[src/rtl/div_cdb_buffer.sv]
// Writeback buffer between the pipelined divider and the CDB arbiter, with issue credits.
// Optional same-cycle bypass of an empty buffer when DIV_CDB_BYPASS_EN is defined.
module div_cdb_buffer #(
  parameter int DEPTH        = 8,
  parameter int DATA_W       = 32,
  parameter int TAG_W        = 7,
  parameter int PC_W         = 32,
  parameter int MAX_INFLIGHT = 33
) (
  input  logic                     clk,
  input  logic                     reset,
  input  logic                     issue_fire,
  output logic                     issue_ok,
  input  logic                     in_valid,
  input  logic [DATA_W-1:0]        in_result,
  input  logic [TAG_W-1:0]         in_tag,
  input  logic [PC_W-1:0]          in_pc,
  output logic                     cdb_req,
  input  logic                     cdb_grant,
  output logic [DATA_W-1:0]        cdb_result,
  output logic [TAG_W-1:0]         cdb_tag,
  output logic [PC_W-1:0]          cdb_pc,
  output logic [$clog2(DEPTH):0]   count,
  output logic                     overflow_err
);

  localparam int PTR_W = $clog2(DEPTH);
  localparam int CNT_W = PTR_W + 1;
  localparam int INF_W = $clog2(MAX_INFLIGHT + 1);
  localparam int SUM_W = ((INF_W > CNT_W) ? INF_W : CNT_W) + 1;

  typedef struct packed {
    logic [DATA_W-1:0] result;
    logic [TAG_W-1:0]  tag;
    logic [PC_W-1:0]   pc;
  } entry_t;

  entry_t             mem_q [DEPTH];
  entry_t             mem_d [DEPTH];
  logic [PTR_W-1:0]   wr_ptr_q, wr_ptr_d;
  logic [PTR_W-1:0]   rd_ptr_q, rd_ptr_d;
  logic [CNT_W-1:0]   count_q, count_d;
  logic [INF_W-1:0]   inflight_q, inflight_d;
  logic               overflow_q, overflow_d;

  logic               empty;
  logic               full;
  logic               pop_buf;
  logic               bypass_vld;
  logic               bypass_take;
  logic               push;
  entry_t             in_entry;
  logic [SUM_W-1:0]   credit_sum;

  assign empty    = (count_q == '0);
  assign full     = (count_q == CNT_W'(DEPTH));
  assign pop_buf  = cdb_grant & ~empty;
  assign in_entry = '{result: in_result, tag: in_tag, pc: in_pc};

`ifdef DIV_CDB_BYPASS_EN
  assign bypass_vld = in_valid & empty;
`else
  assign bypass_vld = 1'b0;
`endif
  assign bypass_take = bypass_vld & cdb_grant;

  // A pop in the same cycle frees the slot, so a push into a full buffer is legal then.
  assign push = in_valid & ~bypass_take & (~full | pop_buf);

  always_comb begin
    mem_d    = mem_q;
    wr_ptr_d = wr_ptr_q;
    rd_ptr_d = rd_ptr_q;
    count_d  = count_q;
    if (push) begin
      mem_d[wr_ptr_q] = in_entry;
      wr_ptr_d        = wr_ptr_q + PTR_W'(1);
    end
    if (pop_buf) begin
      rd_ptr_d = rd_ptr_q + PTR_W'(1);
    end
    if (push && !pop_buf) begin
      count_d = count_q + CNT_W'(1);
    end else if (!push && pop_buf) begin
      count_d = count_q - CNT_W'(1);
    end
  end

  // Spurious completions never drive the in-flight count below zero.
  always_comb begin
    inflight_d = inflight_q;
    if (issue_fire && !in_valid) begin
      if (inflight_q != '1) begin
        inflight_d = inflight_q + INF_W'(1);
      end
    end else if (in_valid && !issue_fire) begin
      if (inflight_q != '0) begin
        inflight_d = inflight_q - INF_W'(1);
      end
    end
  end

  always_comb begin
    overflow_d = overflow_q;
    if (in_valid && full && !pop_buf) begin
      overflow_d = 1'b1;
    end
  end

  always_ff @(posedge clk or posedge reset) begin
    if (reset) begin
      for (int i = 0; i < DEPTH; i++) begin
        mem_q[i] <= '0;
      end
      wr_ptr_q   <= '0;
      rd_ptr_q   <= '0;
      count_q    <= '0;
      inflight_q <= '0;
      overflow_q <= 1'b0;
    end else begin
      for (int i = 0; i < DEPTH; i++) begin
        mem_q[i] <= mem_d[i];
      end
      wr_ptr_q   <= wr_ptr_d;
      rd_ptr_q   <= rd_ptr_d;
      count_q    <= count_d;
      inflight_q <= inflight_d;
      overflow_q <= overflow_d;
    end
  end

  always_comb begin
    cdb_req    = 1'b0;
    cdb_result = '0;
    cdb_tag    = '0;
    cdb_pc     = '0;
    if (!empty) begin
      cdb_req    = 1'b1;
      cdb_result = mem_q[rd_ptr_q].result;
      cdb_tag    = mem_q[rd_ptr_q].tag;
      cdb_pc     = mem_q[rd_ptr_q].pc;
    end
`ifdef DIV_CDB_BYPASS_EN
    else if (bypass_vld) begin
      cdb_req    = 1'b1;
      cdb_result = in_result;
      cdb_tag    = in_tag;
      cdb_pc     = in_pc;
    end
`endif
  end

  // Credits cover both queued entries and operations still inside the divider.
  assign credit_sum   = SUM_W'(inflight_q) + SUM_W'(count_q);
  assign issue_ok     = (credit_sum < SUM_W'(DEPTH));
  assign count        = count_q;
  assign overflow_err = overflow_q;

endmodule

[config.mk]
export PLATFORM = ihp-sg13g2
export DESIGN_NAME = div_cdb_buffer
export DESIGN_NICKNAME = d
export VERILOG_FILES = /design/src/rtl/div_cdb_buffer.sv
export SDC_FILE = /design/constraint.sdc
export NUM_CORES = 1
export LEC_CHECK = 0
export ABC_AREA = 1
export BUFFER_PORTS_ARGS = -buffer_cell sg13g2_buf_2
export CAP_MARGIN = 40
export CORE_AREA = 22 22 327 330
export CTS_BUF_LIST = sg13g2_buf_2
export CTS_CLUSTER_SIZE = 6
export DETAILED_ROUTE_END_ITERATION = 10
export DIE_AREA = 0 0 349 352
export PLACE_DENSITY = 0.82
export SKIP_LAST_GASP = 1
export SYNTH_ARGS = -nofsm -noshare
export SYNTH_HDL_FRONTEND = slang
export SYNTH_SLANG_ARGS = --single-unit
export TNS_END_PERCENT = 30
[constraint.sdc]
create_clock -name clk -period 15.55 [get_ports clk]
set_input_delay 1.555 -clock clk [delete_from_list [all_inputs] [get_ports clk]]
set_output_delay 1.555 -clock clk [all_outputs]
set_load 0.01 [all_outputs]
# After elaboration in Yosys (flattened, before gate mapping)
# Index checks and enable logic that the tools add are counted.
[totals] register_bits=585 in_bits=76 out_inout_bits=78 wordCells=83
[classes] addsub=7 n_lt_le_gt_ge=4 eq_ne=3 n_mux=16 bitwise_logic=7 reduce_logical=17
[op_table] cell="$bwmux W568" n=1
[op_table] cell="$bmux W71 S3" n=1
[op_table] cell="$demux W71 S3" n=1
[op_table] cell="$mux W71" n=3
[op_table] cell="$mux W32" n=2
[op_table] cell="$mux W6" n=4
[op_table] cell="$ge A4 B4 Y1 const B" n=2
[op_table] cell="$mux W4" n=2
[op_table] cell="$not A3 Y4" n=2
[op_table] cell="$add A6 B4 Y7" n=1
[op_table] cell="$logic_and A1 B1 Y1" n=7
[op_table] cell="$lt A7 B4 Y1 const B" n=1
[op_table] cell="$mux W7" n=1
[op_table] cell="$add A3 B1 Y3 const B" n=2
[op_table] cell="$add A6 B1 Y6 const B" n=1
[op_table] cell="$ne A6 B6 Y1 const B" n=1
[op_table] cell="$reduce_bool A2 Y1" n=3
[op_table] cell="$reduce_bool A6 Y1" n=1
[op_table] cell="$sub A6 B1 Y6 const B" n=1
[op_table] cell="$add A4 B1 Y4 const B" n=1
[op_table] cell="$eq A4 B4 Y1 const B" n=1
[op_table] cell="$logic_not A1 Y1" n=4
[op_table] cell="$logic_not A4 Y1" n=1
[op_table] cell="$lt A4 B1 Y1 const B" n=1
[op_table] cell="other kinds (7)" n=9

# Depth between registers and ports, before layout
# Gate-level depths: netlist of run 1.
[depth] ltp_word=9 mapped_depth=13 mapped_depth_nobuf=11

# Least setup slack after synthesis of run 1
# No wires, ideal clock.
[synth_path] path_kind="register to output" from="reg rd_ptr_q[1]" to="out cdb_result[10]" arrival_time_ns=0.910 required_time_ns=13.995 slack_ns=13.085 path_stages_with_launch=10 path_buffers=4 path_cell_list="dfrbpq_1 > inv_1 > buf_2 > nor2_1 > buf_2 > buf_2 > buf_2 > a22oi_1 > nand3_1 > and3_1"
[synth_between] elab_chain_len=5
[synth_lines] element="from (decl)" line="41" source="logic [PTR_W-1:0] rd_ptr_q, rd_ptr_d;"
[synth_lines] element="from (signal assigned)" line="125" source="rd_ptr_q <= rd_ptr_d;"
[synth_lines] element="$not A3 Y4 (implied by the code)" line="139" source="cdb_result = mem_q[rd_ptr_q].result;"
[synth_lines] element="$bmux W71 S3" line="139"
[synth_lines] element="$mux W71 (2 in series)"
[synth_lines] element="$mux W32" line="137" source="if (!empty) begin"
[synth_lines] element="to (decl)" line="20" source="output logic [DATA_W-1:0] cdb_result,"
# No other way between the ends. The select of a mux whose other input is x is not followed.

# Final worst setup path of run 1
[layout_path] from="reg rd_ptr_q[0]" to="out cdb_pc[13]"
[layout_between] elab_chain_len=5
[layout_lines] element="$not A3 Y4 (implied by the code)" line="141" source="cdb_pc = mem_q[rd_ptr_q].pc;"
[layout_lines] element="$bmux W71 S3" line="141"
[layout_lines] element="$mux W71 (implied by the code) (2 in series)" line="141"
[layout_lines] element="$mux W32" line="137"
[layout_lines] element="to (decl)" line="22" source="output logic [PC_W-1:0] cdb_pc,"
# No other way between the ends. The select of a mux whose other input is x is not followed.

==> key figures, run 1 <==
Drt
  • Pre-antenna DRT Iters: 5
  • Metal4 WL post-DR: 3606 um
  • ANT nets after route: 0
  • Drt via density: 6.390
  • Iter 0 DRT Violations: 1,202
  • Routed length per instance: 27.49 um
  • Vias: roughly 23k
  • Max Used Layer: Metal5
  • Routed wl Metal3: 44,800 um
  • Detailed-routing wirelength on Metal2: around 50,000 um
  • Final WL: 97,990 um
  • DR DRC count: 0

Clock tree
  • Root buffer cell: buf_2
  • CTS Buffer Depth: 4
  • Post-CTS Resized: 0
  • Clk sinks: 585
  • Postcts setup bufs: 0
  • Clk slew on worst S/H paths: 0.06 ns
  • H-tree depth: 5
  • Cts hold-fix bufs: 0
  • Cts bufs inserted: around 180
  • Clk Latency, worst-skew pair: 0.72 ns
  • TritonCTS clock tree: built

Placement
  • Port bufs: 153
  • GP Congestion: 0.5009
  • Post-DP HPWL: 71,910 um

Min path
  • Worst Hold Depth: 1
  • HP Start: overflow_err
  • Hold Path End: overflow_err
  • HP Class: reg -> reg

STA
  • Unrepaired setup endpoints after global routing: no
  • Worst Tran Pin Value: ~0.35 ns
  • Crit path time final: 4.277 ns
  • Slew margin rel.: 85.85%
  • Setup TNS: 0 ns
  • Fmax: 233.8 MHz
  • Slew Viols, Final: 0
  • Period utilization: around 28%
  • Final Hold Violating Endpoints: 0
  • Max-fanout violation count: 1
  • # setup viols final: 0
  • Final Skew: 0.03422 ns

Synth
  • Synthesized instance count: 2,986
  • Cell Area, Synth: between 50,000 and 60,000 um^2
  • Ys flop type: dfrbpq_1
  • Post-synth cell types: 27
  • Mean Syn Cell Area: around 17 um^2
  • Top cells by count, synth: nand2_1 (639), dfrbpq_1 (585), o21ai_1 (580)
  • Seq cells post-synth: 585
  • Sequential share of the synthesized area: between 50% and 60%
  • Synth top area share: 56.59%
  • Total nets after synthesis: between 3k and 4k
  • Yosys Warn Count: 1
  • Area leader, netlist: dfrbpq_1
  • Most frequent cell after synthesis: nand2_1
  • Area contributors post-synth: dfrbpq_1 (57%), o21ai_1 (10%), nand2_1 (9.2%)

Finish
  • Final nets: 3,571
  • Synthesis-to-layout area growth: 6.130%
  • Share of cells above drive strength 1: 10.49%
  • Final core utilization: 57.60%

Critical path
  • Critical Path AT: 2.72 ns
  • R2r endpoint: mem_q[8]
  • Setup slack, reg-to-reg: 13.13 ns
  • CP Data Required Time: around 14 ns
  • Worst Path Class, Setup: reg -> out
  • Crit Path Max Fanout: 8
  • Most common cell on crit path: buf_1
  • WP buf/inv: 8
  • CP max stage delay: 0.24 ns
  • CP Capture Type: output pin
  • Worst R2R Path Depth: 13
  • Crit-path cells: buf_1 -> inv_2 -> buf_1 -> buf_1 -> buf_1 -> buf_1 -> buf_1 -> nand2b_1 -> nand3_1 -> nand3_1 -> and3_1 -> buf_2
  • Worst r2r src: count[1]
  • Delay-heaviest family, CP: buffers and inverters
  • Slowest CP cell: buf_1
  • CP startpoint kind: flip-flop

Floorplanning
  • Die H: 352 um
  • Initial Util: between 50 and 60%
  • Die Footprint: 122,800 um^2
  • Tap Count: 0
  • Std-Cell Rows: 81
  • Core area: 93,320 um^2
  • Die W: 349 um
  • Io pins: 154

Pwr
  • Peak VDD IR: 2.159 mV
  • Leak: between 2000 and 3000 nW
  • Power Dens Cells: between 100 and 150 nW/um^2
  • Total power: 0.005536 W

Global route
  • Overall track demand over capacity in global routing: between 10 and 15%
  • Grt ovf: 0
  • Vias in the first global route: 22.73k
  • Initial antenna violation count: 0
  • Largest net degree at the start of global routing: 17
  • Wire length of the first global-routing pass: around 150,000 um

Outcome
  • Status: finished with violations
  • Failing checks: fanout limit

Job
  • Max-Cap Viols: 0
==> cell families after synthesis <==
group	count (synthesis)	share of synthesized area (%)
and+or+nand+nor	1324	21.98
DFF	585	56.59
xor gates and xnor gates	12	0.3439
buffers and inverters	337	7.706
AOI/OAI and AO/OA	728	13.38
==> how the worst max path moves through the flow <==
stage | startpoint | endpoint | slack, ns | cells past startpoint
6_report | rd_ptr_q[0] | cdb_pc[13] | 11.27 | 12
4_1_cts | rd_ptr_q[0] | cdb_pc[13] | 11.23 | 12
3_5_place_dp | reset | mem_q[86] | 11.73 | 10
3_3_place_gp | reset | mem_q[85] | 11.79 | 10
2_1_floorplan | reset | count[0] | 3.97 | 1
5_1_grt | rd_ptr_q[0] | cdb_result[19] | 10.95 | 12
==> layout by cell type (no fill, tap or decap), drive strengths merged <==
master	instances
buf	755
nand2	647
dfrbpq	585
o21ai	580
nand3	290
nand2b	286
inv	160
a22oi	95
and3	71
a21oi	52
nor2	20
xnor2	12
nor3	4
nor2b	2
antennanp	1
nor4	1
nand4	1
and2	1
a21o	1
nand3b	1
==> per-stage QoR <==
stage / instances / hold slack, ns / setup WS [ns] / cell area [um^2]
after floorplan: 2986 / 0.2651 / 3.971 / 50650
after global placement: 3309 / 0.2736 / 11.79 / 51650
after detailed placement: 3309 / 0.2771 / 11.73 / 51650
after CTS: 3564 / 0.2937 / 11.23 / 53750
after global routing: 3564 / 0.3029 / 10.95 / 53750
final: 3565 / 0.2883 / 11.27 / 53750
==> layout make-up <==
cell class	instances	area, um^2
fill	4937	39570
timing repair buffer	564	4371
clock inverter	64	368.3
clock buffer	191	1733
sequential	585	28660
inverter	96	529.8
antenna	1	5.443
multi-input combinational	2064	18090
==> flip-flops by register name, summed over array words and instances, names as in the netlist <==
name and cells:
mem_q 568, rd_ptr_q 3, overflow_err 1, count 4
wr_ptr_q 3, inflight_q 6
==> report_power, final <==
part	total [W]	internal (W)	switching, W
registers	0.00316	0.00294	0.000219
logic	0.00173	0.000711	0.00102
clock network	0.000642	0.000256	0.000384
total	0.00554	0.00391	0.00162
==> metal layers <==
layer	global-route usage, %	vias up
Metal3	16.86	597
Metal4	0.02087	2
Metal2	24.74	10630
Metal1	-	11560
Metal5	0	-
Note: power is estimated with default switching activity, not from simulation.
==> inputs of run 2 (changes only) <==
clock period = 4.3 ns   (was 15.55 ns; I/O delays follow)
==> run 2 against run 1 <==
  * The flow still finishes with violations (fanout limit)
  * Sequential cell count unchanged
  * Via count up 2.6%
  * Sequential share of layout area down 1.2 points
  * Worst hold slack worse by 0.18 ns
  * Sequential power rose to 3.6 times the previous value
  * First-iteration DRC count up 3.5%
  * Cell count up 2.1%
  * Non-clock buffer count up 71
  * Clock power rose to 3.6 times the previous value
  * Worst setup slack worse by 10 ns
  * Power rose to 3.6 times the previous value
==> key figures, run 2 (synthesis gave the netlist of run 1 again) <==
Floorplanning
  • Tap Count: 0 (unchanged)
  • Die H: 352 um (unchanged)
  • Die W: 349 um (unchanged)
  • Io pins: 154 (unchanged)
  • Initial Util: 54.27% (unchanged)
  • Core area: 93,320 um^2 (unchanged)
  • Std-Cell Rows: 81 (unchanged)
  • Die Footprint: 122,800 um^2 (unchanged)

STA
  • Fmax: 321.5 MHz
  • Worst Tran Pin Value: 0.3680 ns (was 0.3547 ns)
  • # setup viols final: 0 (unchanged)
  • Period utilization: 72.34%
  • Unrepaired setup endpoints after global routing: no (unchanged)
  • Crit path setup slack, layout: 1.190 ns (was 11.27 ns)
  • Slew Viols, Final: 0 (unchanged)
  • Final Skew: 0.04285 ns (was 0.03422 ns)
  • Final Hold Violating Endpoints: 0 (unchanged)
  • Setup TNS: 0 ns (unchanged)
  • Crit path time final: 3.111 ns
  • Slew margin rel.: 85.32% (was 85.85%)
  • Max-fanout violation count: 1 (unchanged)

Placement
  • Post-DP HPWL: 73,500 um (was 71,910 um)
  • GP Congestion: 0.4993 (was 0.5009)
  • Placed insts: 3,308 (was 3,309)
  • DP Worst Slack: 1.905 ns (was 11.73 ns)
  • Port bufs: 153 (unchanged)

Drt
  • Pre-antenna DRT Iters: 5 (unchanged)
  • Final WL: 102,000 um (was 97,990 um)
  • Iter 0 DRT Violations: 1,244 (was 1,202)
  • Vias: 23.36k (was 22.78k)
  • ANT nets after route: 0 (unchanged)
  • Routed length per instance: 28.04 um (was 27.49 um)
  • DR DRC count: 0 (unchanged)
  • Drt via density: 6.420 (was 6.390)

Job
  • Max-Cap Viols: 0 (unchanged)

Min path
  • HP Class: in -> reg (was reg -> reg)
  • Worst Hold Depth: 3 (was 1)
  • Hold Path End: mem_q[121] (was overflow_err)
  • HP Start: in_result[11] (was overflow_err)

Outcome
  • Failing checks: fanout limit (unchanged)
  • Status: finished with violations (unchanged)

Critical path
  • Crit Path Max Fanout: 8 (unchanged)
  • Worst R2R Path Depth: 11 (was 13)
  • Critical Path AT: 2.68 ns (was 2.72 ns)
  • CP startpoint kind: flip-flop (unchanged)
  • CP Data Required Time: 3.87 ns (was 14.00 ns)
  • R2r endpoint: mem_q[471] (was mem_q[8])
  • Worst Path Class, Setup: reg -> out (unchanged)
  • CP Capture Type: output pin (unchanged)
  • Crit. Startpoint: rd_ptr_q[0] (unchanged)
  • Worst r2r src: count[1] (unchanged)
  • Setup slack, reg-to-reg: 2.15 ns (was 13.13 ns)

Finish
  • Max FFs per register: 568 (unchanged)
  • Most frequent cells in the layout: nand2_1 (639), dfrbpq_1 (585), o21ai_1 (580) (unchanged)
  • Share of cells above drive strength 1: 10.31% (was 10.49%)
  • Fin cells: 3,639 (was 3,565)
  • # diodes: 0 (was 1)
  • Commonest non-fill, non-tap cell in the layout: nand2_1 (unchanged)
  • Final core utilization: 58.87% (was 57.60%)
  • Fillers: 4,862 (was 4,937)
  • Final nets: 3,643 (was 3,571)
  • Reg with most FFs: mem_q (unchanged)
  • Synthesis-to-layout area growth: 8.480% (was 6.130%)

Clock tree
  • Root buffer cell: buf_2 (unchanged)
  • H-tree depth: 5 (unchanged)
  • Postcts setup bufs: 0 (unchanged)
  • CTS Buffer Depth: 4 (unchanged)
  • Cts bufs inserted: 185 (was 184)
  • Clk sinks: 585 (unchanged)
  • TritonCTS clock tree: built (unchanged)
  • Clk Latency, worst-skew pair: 0.72 ns (about the same)
  • Clk slew on worst S/H paths: 0.06 ns (about the same)

Global route
  • Grt ovf: 0 (unchanged)
  • Initial antenna violation count: 1 (was 0)
  • Largest net degree at the start of global routing: 17 (unchanged)
  • Wire length of the first global-routing pass: 156,400 um (was 152,000 um)
  • Overall track demand over capacity in global routing: 10.51% (was 10.20%)
  • Vias in the first global route: 23.17k (was 22.73k)

Pwr
  • Leak: 2707 nW (was 2755 nW)
  • Power Dens Cells: 366.5 nW/um^2 (was 103.0 nW/um^2)
  • Total power: 0.02013 W (was 0.005536 W)
  • Peak VDD IR: 10.06 mV (was 2.159 mV)
run 2: changes by cell type in the layout (fill, tap and decap cells not counted), sizes merged:
cell and change:
dlygate4sd3 +72, inv +2, buf +1, antennanp -1
run 2: final cells by class:
type                       count  area (um^2)  share of cell area [%]
timing repair buffer         635         5543                   10.09
clock inverter                66        368.3                  0.6704
clock buffer                 193         1751                   3.187
sequential                   585        28660                   52.16
inverter                      96        535.2                  0.9742
multi-input combinational   2064        18090                   32.92
run 2: through the flow:
step                instance area, um^2  hold WS [ns]
finish                            54940        0.1054
global route                      54940      0.008018
CTS                               54290     0.0001726
detailed placement                51650        0.2752
global placement                  51650        0.2741
floorplan                         50650        0.2651
run 2: what timing repair did:
item | CTS | global route
hold buffers | 32 | 40
gates resized for setup | 0 | 0
endpoints found under the hold margin | 129 | 309
run 2: layer usage:
layer / part of all wire, % / up-vias / GRT usage (%) / routed length, um
Metal1: - / 11690 / - / -
Metal2: 51 / 10980 / 25.86 / 52050
Metal3: 45 / 692 / 16.93 / 45780
Metal4: 4.1 / 4 / 0.1844 / 4168
Metal5: 0.035 / - / 0 / 36
run 2: critical path: stages, from the launching register on:
cell      delay, ns
dfrbpq_1       0.18
buf_1          0.14
buf_1          0.17
nor2_1         0.19
buf_1          0.20
buf_1          0.22
buf_1          0.24
buf_1          0.23
a22oi_1        0.12
nand3_1        0.05
and3_1         0.15
buf_2          0.10
run 2: worst max path at each step:
| stage | end | slack (ns) | cells past startpoint |
|---|---|---|---|
| floorplan | count[0] | 1.16 | 1 |
| global placement | cdb_pc[6] | 2.00 | 12 |
| detailed placement | cdb_pc[6] | 1.91 | 12 |
| CTS | cdb_pc[6] | 1.13 | 12 |
| global route | cdb_pc[6] | 0.84 | 12 |
| finish | cdb_pc[6] | 1.19 | 11 |
run 2: where the power goes:
group | internal, W | total [W] | switching (W)
clock network | 0.000933 | 0.00233 | 0.00140
logic | 0.00261 | 0.00634 | 0.00373
registers | 0.0106 | 0.0115 | 0.000821
==> inputs of run 3 (changes only) <==
PLACE_DENSITY = 0.85   (was 0.82)
clock period = 2.7 ns   (was 4.3 ns; I/O delays follow)
==> run 3 against run 2 <==
  * The run still ends with fanout limit unresolved
  * Count of clock-buffer cells in the layout shrank 10
  * Cell count grew 0.41%
  * Worst setup slack lost 0.95 ns
  * Combinational power grew 62%
  * Power increased by 60%
  * Final area is 0.63% higher
  * Utilization increased by 0.37 points
  * Via count is 0.65% higher
  * Critical path type unchanged
  * Critical path depth is 1 lower
==> key figures, run 3 (synthesis gave the netlist of run 1 again) <==
Outcome
  • Status: finished with violations (unchanged)
  • Failing checks: fanout limit (unchanged)

Floorplanning
  • Io pins: 154 (unchanged)
  • Die W: 349 um (unchanged)
  • Initial Util: 54.27% (unchanged)
  • Std-Cell Rows: 81 (unchanged)
  • Core area: 93,320 um^2 (unchanged)
  • Die H: 352 um (unchanged)
  • Tap Count: 0 (unchanged)
  • Die Footprint: 122,800 um^2 (unchanged)

STA
  • Worst Tran Pin Value: 0.4053 ns (was 0.3680 ns)
  • Fmax: 407.2 MHz
  • # setup viols final: 0 (unchanged)
  • Final Hold Violating Endpoints: 0 (unchanged)
  • Crit path time final: 2.456 ns
  • Slew Viols, Final: 0 (unchanged)
  • Slew margin rel.: 83.84% (was 85.32%)
  • Unrepaired setup endpoints after global routing: yes (was no)
  • Period utilization: 90.96%
  • Final Skew: 0.03359 ns (was 0.04285 ns)
  • Worst hold slack: 0.2399 ns (was 0.1054 ns)
  • Max-fanout violation count: 1 (unchanged)

Critical path
  • Setup slack, reg-to-reg: 0.75 ns (was 2.15 ns)
  • Worst Path Class, Setup: reg -> out (unchanged)
  • CP Data Required Time: 2.43 ns (was 3.87 ns)
  • Critical Path AT: 2.19 ns (was 2.68 ns)
  • Crit Path Max Fanout: 8 (unchanged)
  • CP startpoint kind: flip-flop (unchanged)
  • CP Capture Type: output pin (unchanged)

Global route
  • Largest net degree at the start of global routing: 17 (unchanged)
  • Wire length of the first global-routing pass: 158,900 um (was 156,400 um)
  • Initial antenna violation count: 0 (was 1)
  • Overall track demand over capacity in global routing: 10.71% (was 10.51%)
  • Vias in the first global route: 23.39k (was 23.17k)
  • Grt ovf: 0 (unchanged)

Finish
  • Final nets: 3,672 (was 3,643)
  • Reg with most FFs: mem_q (unchanged)
  • # diodes: 0 (unchanged)
  • Max FFs per register: 568 (unchanged)
  • Share of cells above drive strength 1: 11.77% (was 10.31%)
  • Commonest non-fill, non-tap cell in the layout: nand2_1 (unchanged)
  • Fin cells: 3,654 (was 3,639)
  • Synthesis-to-layout area growth: 9.167% (was 8.480%)
  • Final core utilization: 59.25% (was 58.87%)
  • Most frequent cells in the layout: nand2_1 (639), dfrbpq_1 (584), o21ai_1 (580) (was nand2_1 (639), dfrbpq_1 (585), o21ai_1 (580))

Min path
  • HP Class: in -> reg (unchanged)

Clock tree
  • Cts bufs inserted: 180 (was 185)
  • CTS Buffer Depth: 4 (unchanged)
  • Clk sinks: 585 (unchanged)
  • TritonCTS clock tree: built (unchanged)
  • Clk Latency, worst-skew pair: 0.71 ns (was 0.72 ns)
  • Clk slew on worst S/H paths: 0.05 ns (was 0.06 ns)
  • Root buffer cell: buf_2 (unchanged)
  • H-tree depth: 5 (unchanged)

Pwr
  • Sw frac: 29.57% (was 29.55%)
  • Clock Power Share: 11.2% (was 11.6%)
  • Power Dens Cells: 581.9 nW/um^2 (was 366.5 nW/um^2)
  • Combinational group share of total power: 32.1% (was 31.5%)
  • Peak VDD IR: 18.67 mV (was 10.06 mV)
  • Sequential Power Share: 56.8% (was 56.9%)
  • NetSw: 0.009515 W (was 0.005949 W)
  • Leak: 2706 nW (was 2707 nW)
  • P_int: 0.02266 W (was 0.01418 W)

Drt
  • Detailed-routing wirelength on Metal2: 52,560 um (was 52,050 um)
  • Drt via density: 6.436 (was 6.420)
  • Vias: 23.52k (was 23.36k)
  • Iter 0 DRT Violations: 1,388 (was 1,244)
  • Pre-antenna DRT Iters: 5 (unchanged)
  • Routed length per instance: 28.20 um (was 28.04 um)
  • Metal4 WL post-DR: 4367 um (was 4168 um)
  • DR DRC count: 0 (unchanged)
  • ANT nets after route: 0 (unchanged)
  • Routed wl Metal3: 46,050 um (was 45,780 um)
  • Final WL: 103,100 um (was 102,000 um)

Placement
  • Placed insts: 3,337 (was 3,308)
  • GP Congestion: 0.5014 (was 0.4993)
  • Port bufs: 153 (unchanged)
  • Post-DP HPWL: 74,560 um (was 73,500 um)

Job
  • Max-Cap Viols: 0 (unchanged)
run 3: changes by cell type in the layout (fill, tap and decap cells not counted), sizes merged:
cell         before  now
buf             756  776
inv             162  153
dlygate4sd3      72   76
run 3: layout make-up:
cell class	instances	area [um^2]
clock buffer	183	1660
clock inverter	57	326.6
fill	4742	38030
inverter	96	542.5
multi-input combinational	2064	18090
sequential	585	28660
timing repair buffer	669	6011
run 3: worst max-delay path: stages, from the launching register on:
cell and delay [ns]:
dfrbpq_2 0.24, buf_2 0.14, buf_1 0.19, buf_2 0.19, buf_2 0.16, buf_2 0.16, nand2b_1 0.07, nand3_1 0.05
nand3_1 0.09, and3_1 0.12, buf_2 0.09
run 3: worst paths after layout:
check / to / start / cells past startpoint
worst min register to register: overflow_err / overflow_err / 1
min in group asynchronous: mem_q[488] / reset / 4
worst min-delay path: rd_ptr_q[0] / cdb_grant / 4
worst max register to register: mem_q[433] / count[1] / 10
worst max-delay path: cdb_tag[6] / rd_ptr_q[0] / 10
max in group asynchronous: mem_q[504] / reset / 7
run 3: stage by stage:
step | setup TNS (ns) | instance area (um^2) | power, W | setup WS (ns)
global placement | 0 | 51980 | 0.02802 | 0.7014
detailed placement | 0 | 51980 | 0.02846 | 0.6637
floorplan | 0 | 50660 | 0.02520 | 0.9435
CTS | 0 | 55210 | 0.03197 | 0.01432
finish | 0 | 55290 | 0.03217 | 0.2441
global route | -0.08286 | 55290 | 0.03386 | -0.03315
run 3: repair_timing:
action	4_1_cts	5_1_grt
hold endpoints to repair	602	0
setup endpoints to repair	17	52
pin swaps	0	1
resized for setup	3	22
setup buffers	0	1
hold buffers	76	0
run 3: routing by layer:
metal | part of all wire (%) | up-vias | GRT usage [%]
Metal1 | - | 11750 | -
Metal2 | 51 | 11030 | 26.30
Metal3 | 45 | 732 | 17.29
Metal4 | 4.2 | 9 | 0.1948
Metal5 | 0.080 | - | 0
run 3: power groups by stage:
stage	clock, W	sequential [W]	combinational [W]
after floorplan	0	0.0180	0.00722
after global placement	0	0.0183	0.00970
after detailed placement	0	0.0184	0.0101
after CTS	0.00353	0.0182	0.0102
after global routing	0.00390	0.0185	0.0115
final	0.00359	0.0183	0.0103
